[config.mk]
export PLATFORM = asap7
export DESIGN_NAME = dom_and_gate
export DESIGN_NICKNAME = d
export VERILOG_FILES = /design/src/rtl/dom_and_gate_pkg.sv /design/src/rtl/dom_and_gate_lane.sv /design/src/rtl/dom_and_gate.sv
export SDC_FILE = /design/constraint.sdc
export NUM_CORES = 1
export LEC_CHECK = 0
export ABC_AREA = 1
export BUFFER_PORTS_ARGS = -buffer_cell BUFx2_ASAP7_75t_R
export CORE_AREA = 1 1 5.1 5.3
export CORNER = TC
export DETAILED_ROUTE_END_ITERATION = 7
export DIE_AREA = 0 0 6.1 6.3
export GPL_ROUTABILITY_DRIVEN = 0
export SYNTH_ARGS = -nofsm -noshare
export SYNTH_HDL_FRONTEND = slang
export SYNTH_SLANG_ARGS = --single-unit
[constraint.sdc]
# times in ps, capacitances in fF
create_clock -name clk -period 110 [get_ports clk]
set_input_delay 27.5 -clock clk [delete_from_list [all_inputs] [get_ports clk]]
set_output_delay 27.5 -clock clk [all_outputs]
set_load 0.5 [all_outputs]
[src/rtl/dom_and_gate_pkg.sv]
// Shared helpers for the domain-oriented masked AND gate.
// Holds the cross-domain remask term so every lane builds it the same way.
package dom_and_gate_pkg;

    function automatic logic dom_cross_term(input logic a_s, input logic b_s, input logic z_s);
        return (a_s & b_s) ^ z_s;
    endfunction

endpackage

[src/rtl/dom_and_gate_lane.sv]
// Single-bit first-order DOM-indep AND: four separate term flops, outputs XOR
// registered terms only so no unregistered path mixes the two domains.
module dom_and_lane
    import dom_and_gate_pkg::*;
(
    input  logic clk,
    input  logic rstn,
    input  logic ax_i,
    input  logic ay_i,
    input  logic bx_i,
    input  logic by_i,
    input  logic z0_i,
    output logic aq_o,
    output logic bq_o
);

    logic raa_d;
    logic rab_d;
    logic rbb_d;
    logic rba_d;

    // Each term gets its own flop so synthesis cannot fold a cross term into
    // an inner-domain XOR ahead of the register.
    (* keep = "true" *) logic raa_q;
    (* keep = "true" *) logic rab_q;
    (* keep = "true" *) logic rbb_q;
    (* keep = "true" *) logic rba_q;

    // Next-state terms: inner products plain, cross products remasked with Z0.
    always_comb begin
        raa_d = ax_i & ay_i;
        rbb_d = bx_i & by_i;
        rab_d = dom_cross_term(ax_i, by_i, z0_i);
        rba_d = dom_cross_term(bx_i, ay_i, z0_i);
    end

    // Term registers; reset discards any in-flight product.
    always_ff @(posedge clk or negedge rstn) begin
        if (!rstn) begin
            raa_q <= 1'b0;
            rab_q <= 1'b0;
            rbb_q <= 1'b0;
            rba_q <= 1'b0;
        end else begin
            raa_q <= raa_d;
            rab_q <= rab_d;
            rbb_q <= rbb_d;
            rba_q <= rba_d;
        end
    end

    assign aq_o = raa_q ^ rab_q;
    assign bq_o = rbb_q ^ rba_q;

endmodule

[src/rtl/dom_and_gate.sv]
// WIDTH-lane masked AND, one cycle latency, fully pipelined.
// Lanes are independent; each consumes only its own bit of Z0.
module dom_and_gate #(
    parameter int WIDTH = 1
) (
    input  logic [WIDTH-1:0] Ax,
    input  logic [WIDTH-1:0] Ay,
    input  logic [WIDTH-1:0] Bx,
    input  logic [WIDTH-1:0] By,
    input  logic [WIDTH-1:0] Z0,
    input  logic             clk,
    input  logic             rstn,
    output logic [WIDTH-1:0] Aq,
    output logic [WIDTH-1:0] Bq
);

    for (genvar g = 0; g < WIDTH; g++) begin : g_lane
        dom_and_lane u_lane (
            .clk  (clk),
            .rstn (rstn),
            .ax_i (Ax[g]),
            .ay_i (Ay[g]),
            .bx_i (Bx[g]),
            .by_i (By[g]),
            .z0_i (Z0[g]),
            .aq_o (Aq[g]),
            .bq_o (Bq[g])
        );
    end

endmodule

# --- Yosys cells after proc, flatten, opt, wreduce, memory -nomap -nowiden ---
# Index checks and enable logic that the tools add are counted.
op_classes:
  add_sub_neg: 0
  n_mul: 0
  n_div: 0
  order_cmp: 0
  n_eq_ne: 0
  shift: 0
  n_mux: 0
  bitwise_logic: 8
  n_reduce_logical: 0
ops:
  columns: ["op", "count"]
  rows:
  - ["bitwise AND 1 bit", 4]
  - ["bitwise XOR 1 bit", 4]
word_totals:
  register_bits: 4
  latch_bits: 0
  ramBits: 0
  romBits: 0
  input_bits: 7
  out_inout_bits: 2
  word_cells: 12
  n_memories: 0

# --- Longest topological paths before layout ---
# Gate-level depths: netlist (run 1).
depth:
  depth_word: 2
  mapped_depth: 2
  ltp_nobuf: 2

# --- Worst setup path before layout (run 1) ---
# No wires, ideal clock.
synth_path:
  path_type: "register to output"
  start: "reg g_lane[0].u_lane.rab_q"
  end: "out Aq"
  t_arrival_ps: 95.1
  required_time_ps: 82.5
  slack_ps: -12.6
  stages_incl_launch_ff: 2
  n_path_buf: 0
  cell_sequence: "DFFASRHQNx1 > XOR2x2"
synth_via:
  elab_chain_len: 1
synth_rtl:
  columns: ["element", "line", "rtl"]
  rows:
  - ["start, declared", "dom_and_gate_lane.sv:25", "(* keep = \"true\" *) logic rab_q;"]
  - ["start signal, assigned", "dom_and_gate_lane.sv:46", "rab_q <= rab_d;"]
  - ["bitwise XOR 1 bit", "dom_and_gate_lane.sv:52", "assign aq_o = raa_q ^ rab_q;"]
  - ["end, declared", "dom_and_gate.sv:13", "output logic [WIDTH-1:0] Aq,"]
# Every way passes these cells.

# --- Final worst setup path (run 1) ---
# Ends and elaborated chain as after synthesis.

==> impl_metrics.csv, run 1 <==
group,metric,value,unit
final_layout,area_growth,76.0,%
cts,clkSinkCount,4,
status,status,"finished, violations left",
die,core,16.4,um^2
cts,cts-root-buf,"BUFx2",
route,highest_layer,"M5",
route,routedWlPerCell,0.667,um
cts,cts-buffers-inserted,3,
setup_path,crit_arrival,143,ps
final_layout,layout_commonest_cell,"BUFx2",
die,num_io_pins,9,
global_route,overflow,0,
cts,cts_setup_buffers,0,
final_layout,nFillCells,90,
sta,maxSlewHeadroom,92.6,%
placement,detailed_place.area,4.20,um^2
global_route,grt_pass1_vias,176,
final_layout,stdcell_count,60,
final_layout,multi_input_area,0.991,um^2
die,dieArea,38.4,um^2
placement,place_hpwl,34.3,um
die,die_w,6.10,um
route,wl_m4,11,um
sta,hold_viol_final,0,
final_layout,fin_nets,39,
sta,setup_slack,-60.4,ps
global_route,grt_pass1_wl,72,um
yosys,avgSynthCellArea,0.186,um^2
setup_path,cp_max_fo,1,
yosys,yosysWarnings,1,
setup_path,cp.required,83,ps
sta,min_period_over_period,155,%
setup_path,critical_path.endpoint_type,"output pin",
placement,dpl_worst_slack,-24.7,ps
route,drc_errors,0,
run,max_cap_viol_count,0,
placement,dp_cells,55,
sta,fin_crit,170,ps
cts,ctsHtreeMaxLevel,1,
cts,clk_pin_slew_worst_paths,10,ps
die,fp-row-count,15,
cts,cts_tree,"done",
route,via_per_inst,2.75,
route,drt-total-wl,40,um
min_path,hold_class,"in -> reg",
route,drtIter0Drc,0,
route,wirelength_m2,15,um
final_layout,insertedDiodeCount,0,
power,power_density,22700,nW/um^2
sta,max_freq,5870,MHz
sta,rsz0062_at_grt,"yes",
status,violations,"setup timing",
final_layout,fin_area,4.59,um^2
route,routed-wl-m3,11,um
yosys,synth_cells,14,
power,vdd_ir_drop_max,2.83,mV
global_route,grt_max_degree,5,
route,firstDrtPassIters,1,
placement,numPortBuffers,8,
sta,drv_slew,0,
route,num_vias,165,
setup_path,worstSetupStartpointType,"flop",
sta,tightest_slew,23.8,ps
die,die_y,6.30,um
sta,final-setup-viol-count,2,
cts,cts_buffer_depth,2,
final_layout,layout_common_cells,"BUFx2, XOR2x2, DFFASRHQNx1, TIEHIx1",
final_layout,drive_gt1_share,66.7,%
die,start_util,15.9,%
final_layout,final-seq-area,1.52,um^2
power,leakage,2.46,nW
setup_path,worstSetupPathType,"reg -> out",
global_route,grt_use_total,1.79,%
route,final_antenna_net_count,0,
sta,finalSetupTns,-120,ps
yosys,syn_area,2.61,um^2
-- per-layer routing --
layer / global-route usage (%) / up-vias
M1: - / 68
M2: 2.99 / 80
M3: 1.71 / 14
M4: 3.21 / 3
M5: 1.63 / 0
M6: 0 / 0
M7: 0 / -
-- sequential cells by signal, summed over array words and instances, names as in the netlist --
name	flops
g_lane.u_lane.rba_q	1
g_lane.u_lane.raa_q	1
g_lane.u_lane.rbb_q	1
g_lane.u_lane.rab_q	1
-- what timing repair did --
item	in CTS	in global routing
pin swaps	2	1
endpoints found under the hold margin	4	4
endpoints found under the setup margin	2	2
gates resized for setup	2	0
hold buffers	1	1
-- layout make-up --
class	count	share of cell area [%]
multi-input combinational	8	21.6
clock buffer	3	4.76
sequential	4	33.0
timing repair buffer	10	16.5
inverter	1	1.27
tap	30	19.0
tie	4	3.81
-- power by group --
part	total (mW)	internal [mW]	switching (mW)	leakage (nW)
Clock	0.0433	0.0274	0.0160	0.205
Combinational	0.0231	0.0156	0.00745	1.58
Sequential	0.0380	0.0366	0.00136	0.684
Total	0.104	0.0796	0.0248	2.46
-- worst max-delay path: stages, from the launching register on --
cell and delay, ps:
DFFASRHQNx1 56, XOR2x2 37, BUFx3 16
-- final timing paths --
check                                                 start                          endpoint  slack (ps)  cells after the start
max                        g_lane[0].u_lane.rab_q$_DFF_PN0_                                Aq         -60                      2
min                                                      Ay  g_lane[0].u_lane.raa_q$_DFF_PN0_          15                      2
max in group asynchronous                              rstn  g_lane[0].u_lane.rbb_q$_DFF_PN0_          78                      3
min in group asynchronous                              rstn  g_lane[0].u_lane.raa_q$_DFF_PN0_          17                      3
-- through the flow --
| step | util [%] | power [mW] | hold slack [ps] |
|---|---|---|---|
| 3_5_place_dp | 25.6 | 0.0592 | 22.7 |
| 4_1_cts | 27.6 | 0.105 | 0.863 |
| 2_1_floorplan | - | 0.0497 | 6.34 |
| 3_3_place_gp | 25.6 | 0.0590 | 22.3 |
| 6_report | 28.0 | 0.104 | 15.0 |
| 5_1_grt | 28.0 | 0.110 | 13.5 |
Power figures use the tool's default switching activity.
==> inputs of run 2 (changes only) <==
Settings changed: PLACE_DENSITY from default to 0.48, SKIP_CTS_REPAIR_TIMING from default to 1.
==> impl_metrics.csv, run 2 (same netlist as run 1, synthesis figures left out) <==
group,metric,value,unit
status,status,"finished, violations left",
final_layout,layout_common_cells,"BUFx2, XOR2x2, DFFASRHQNx1, TIEHIx1",
final_layout,layout_commonest_cell,"BUFx2",
die,core,16.4,um^2
sta,setup_slack,-59.5,ps
global_route,grt_pass1_wl,66,um
route,drc_errors,0,
die,dieArea,38.4,um^2
min_path,hold_class,"in -> reg",
global_route,overflow,0,
setup_path,path_buf_inv,1,
route,firstDrtPassIters,1,
setup_path,critical_path.endpoint_type,"output pin",
cts,ctsHtreeMaxLevel,1,
route,drt-total-wl,36,um
sta,maxSlewHeadroom,92.6,%
placement,dpl_worst_slack,-25.2,ps
setup_path,crit_family,"flip-flops",
final_layout,insertedDiodeCount,0,
setup_path,worstSetupStartpointType,"flop",
final_layout,final-seq-area,1.52,um^2
cts,clk_pin_slew_worst_paths,9,ps
cts,cts_buffer_depth,2,
final_layout,multi_input_area,0.991,um^2
die,die_y,6.30,um
placement,place_hpwl,32,um
cts,clkSinkCount,4,
global_route,grt_max_degree,5,
setup_path,path_cells,"XOR2x2, BUFx3",
status,violations,"setup timing",
placement,numPortBuffers,8,
final_layout,fin_nets,39,
sta,hold_viol_final,0,
setup_path,cp.required,83,ps
sta,fin_crit,169,ps
route,routedWlPerCell,0.600,um
setup_path,worstSetupPathType,"reg -> out",
power,leakage,2.46,nW
sta,max_freq,5900,MHz
die,fp-row-count,15,
setup_path,cp_slowest_cell,"DFFASRHQNx1",
sta,min_period_over_period,154,%
final_layout,area_growth,76.0,%
setup_path,crit_arrival,142,ps
global_route,grt_pass1_vias,177,
cts,cts-buffers-inserted,3,
die,start_util,15.9,%
route,num_vias,166,
cts,cts-root-buf,"BUFx2",
route,drtIter0Drc,0,
die,die_w,6.10,um
route,via_per_inst,2.77,
run,max_cap_viol_count,0,
sta,final-setup-viol-count,2,
sta,drv_slew,0,
final_layout,nFillCells,92,
power,vdd_ir_drop_max,3.83,mV
final_layout,drive_gt1_share,66.7,%
global_route,grt_use_total,1.64,%
placement,detailed_place.area,4.20,um^2
sta,finalSetupTns,-119,ps
final_layout,fin_area,4.59,um^2
sta,tightest_slew,23.8,ps
route,final_antenna_net_count,0,
setup_path,max_stage_delay,56,ps
power,power_density,22600,nW/um^2
setup_path,cp_max_fo,1,
die,num_io_pins,9,
sta,rsz0062_at_grt,"yes",
cts,cts_tree,"done",
run 2: where the power goes:
| part | internal (mW) | switching (mW) | leakage, nW |
|---|---|---|---|
| clock network | 0.0273 | 0.0155 | 0.205 |
| logic | 0.0156 | 0.00726 | 1.58 |
| registers | 0.0367 | 0.00136 | 0.684 |
| total | 0.0796 | 0.0241 | 2.46 |
run 2: layout make-up:
type / count / share of cell area (%)
sequential: 4 / 33.0
multi-input combinational: 8 / 21.6
tap: 30 / 19.0
timing repair buffer: 10 / 16.5
clock buffer: 3 / 4.76
tie: 4 / 3.81
inverter: 1 / 1.27
run 2: worst paths after layout:
kind | start | endpoint | slack, ps | cells after the start
max | g_lane[0].u_lane.rba_q$_DFF_PN0_ | Bq | -59 | 2
min | Ay | g_lane[0].u_lane.raa_q$_DFF_PN0_ | 16 | 2
max in group asynchronous | rstn | g_lane[0].u_lane.rab_q$_DFF_PN0_ | 78 | 3
min in group asynchronous | rstn | g_lane[0].u_lane.rba_q$_DFF_PN0_ | 17 | 3
run 2: per-stage QoR:
stage	power (mW)	utilization [%]	instances	hold slack, ps
2_1_floorplan	0.0497	-	17	6.34
3_3_place_gp	0.0590	25.6	55	22.3
3_5_place_dp	0.0592	25.6	55	22.4
4_1_cts	0.102	26.9	58	-14.4
5_1_grt	0.110	28.0	60	14.1
6_report	0.104	28.0	60	15.9
run 2: per-layer routing:
metal	wire length (um)	track usage, %	vias up
M1	-	-	69
M6	0	0	0
M2	12	2.26	81
M4	7	1.95	3
M5	3	2.29	0
M3	13	2.03	13
M7	0	0	-
==> inputs of run 3 (changes only) <==
Settings changed: REMOVE_ABC_BUFFERS from default to 1, SYNTH_HIERARCHICAL from default to 1, SYNTH_MINIMUM_KEEP_SIZE from default to 0.
==> impl_metrics.csv, run 3 <==
group,metric,value,unit
final_layout,area_growth,73.2,%
global_route,grt_pass1_vias,175,
sta,min_period_over_period,154,%
status,violations,"setup timing",
setup_path,startpoint,"g_lane[0].u_lane/rba_q$_DFF_PN0_",
die,start_util,15.9,%
setup_path,cp_max_fo,1,
route,wirelength_m2,12,um
yosys,synth_cells,14,
die,fp-row-count,15,
route,num_vias,150,
global_route,overflow,0,
setup_path,critical_path.endpoint_type,"output pin",
status,status,"finished, violations left",
setup_path,crit_arrival,141,ps
die,die_w,6.10,um
final_layout,nFillCells,87,
final_layout,multi_input_area,0.991,um^2
cts,clkSinkCount,4,
cts,cts-buffers-inserted,3,
global_route,grt_use_total,1.52,%
sta,fin_crit,169,ps
route,routedWlPerCell,0.593,um
die,core,16.4,um^2
yosys,avgSynthCellArea,0.186,um^2
cts,cts-root-buf,"BUFx2",
final_layout,fin_nets,38,
setup_path,worstSetupPathType,"reg -> out",
final_layout,insertedDiodeCount,0,
global_route,grt.m2_usage,1.85,%
global_route,grt-busiest-layer,"M5",
final_layout,drive_gt1_share,65.5,%
final_layout,layout_common_cells,"BUFx2, XOR2x2, DFFASRHQNx1, TIEHIx1",
cts,clk_pin_slew_worst_paths,9,ps
global_route,grt_max_degree,5,
route,drt-total-wl,35,um
final_layout,fin_area,4.52,um^2
route,drtIter0Drc,5,
run,max_cap_viol_count,0,
die,dieArea,38.4,um^2
cts,cts_buffer_depth,2,
final_layout,final-seq-area,1.52,um^2
global_route,grt_pass1_wl,60,um
route,final_antenna_net_count,0,
final_layout,layout_commonest_cell,"BUFx2",
sta,hold_viol_final,0,
route,via_per_inst,2.54,
min_path,hold_class,"in -> async",
power,leakage,2.40,nW
power,vdd_ir_drop_max,3.37,mV
die,die_y,6.30,um
setup_path,cp.required,83,ps
sta,maxSlewHeadroom,92.6,%
route,wl_m4,7,um
yosys,syn_area,2.61,um^2
sta,holdWs,1.72,ps
power,power_density,22700,nW/um^2
sta,max_freq,5920,MHz
route,firstDrtPassIters,2,
sta,rsz0062_at_grt,"yes",
cts,ctsHtreeMaxLevel,1,
global_route,grt_util_m4,1.83,%
yosys,yosysWarnings,33,
sta,tightest_slew,23.6,ps
placement,detailed_place.area,4.20,um^2
sta,finalSetupTns,-118,ps
cts,cts_tree,"done",
sta,drv_slew,0,
global_route,grt_util_m3,1.95,%
placement,numPortBuffers,8,
sta,setup_slack,-58.9,ps
route,routed-wl-m3,13,um
route,drc_errors,0,
placement,place_hpwl,34.4,um
sta,final-setup-viol-count,2,
die,num_io_pins,9,
setup_path,worstSetupStartpointType,"flop",
## run 3: worst paths after layout
path / to / slack, ps / cells past startpoint
min in group clk: g_lane[0].u_lane/raa_q$_DFF_PN0_ / 16 / 2
worst min-delay path: g_lane[0].u_lane/rab_q$_DFF_PN0_ / 2 / 2
max in group asynchronous: g_lane[0].u_lane/rbb_q$_DFF_PN0_ / 94 / 2
worst max-delay path: Bq / -59 / 2
## run 3: metrics by stage
stage	instances	setup slack (ps)	util, %	power (mW)
3_5_place_dp	55	-25.0	25.6	0.0592
5_1_grt	59	-62.8	27.6	0.107
2_1_floorplan	17	-6.34	-	0.0497
4_1_cts	58	-61.7	26.9	0.102
3_3_place_gp	55	-24.1	25.6	0.0590
6_report	59	-58.9	27.6	0.103
## run 3: final cells by class
type | instances | share of cell area [%]
timing repair buffer | 9 | 15.2
tap | 30 | 19.4
multi-input combinational | 8 | 21.9
sequential | 4 | 33.5
inverter | 1 | 1.29
tie | 4 | 3.87
clock buffer | 3 | 4.84
## run 3: per-layer routing
layer  vias up  part of all wire, %
M6           0                    0
M3          11                   37
M2          72                   34
M5           0                  5.7
M4           1                   20
M7           -                    0
M1          66                    -
## run 3: where the power goes
group	total (mW)	internal [mW]	switching, mW
Clock	0.0423	0.0273	0.0149
Sequential	0.0380	0.0367	0.00134
Combinational	0.0223	0.0152	0.00714
## run 3: worst max-delay path: stages, from the launching register on
cell         delay, ps
DFFASRHQNx1         56
XOR2x2              37
BUFx3               16
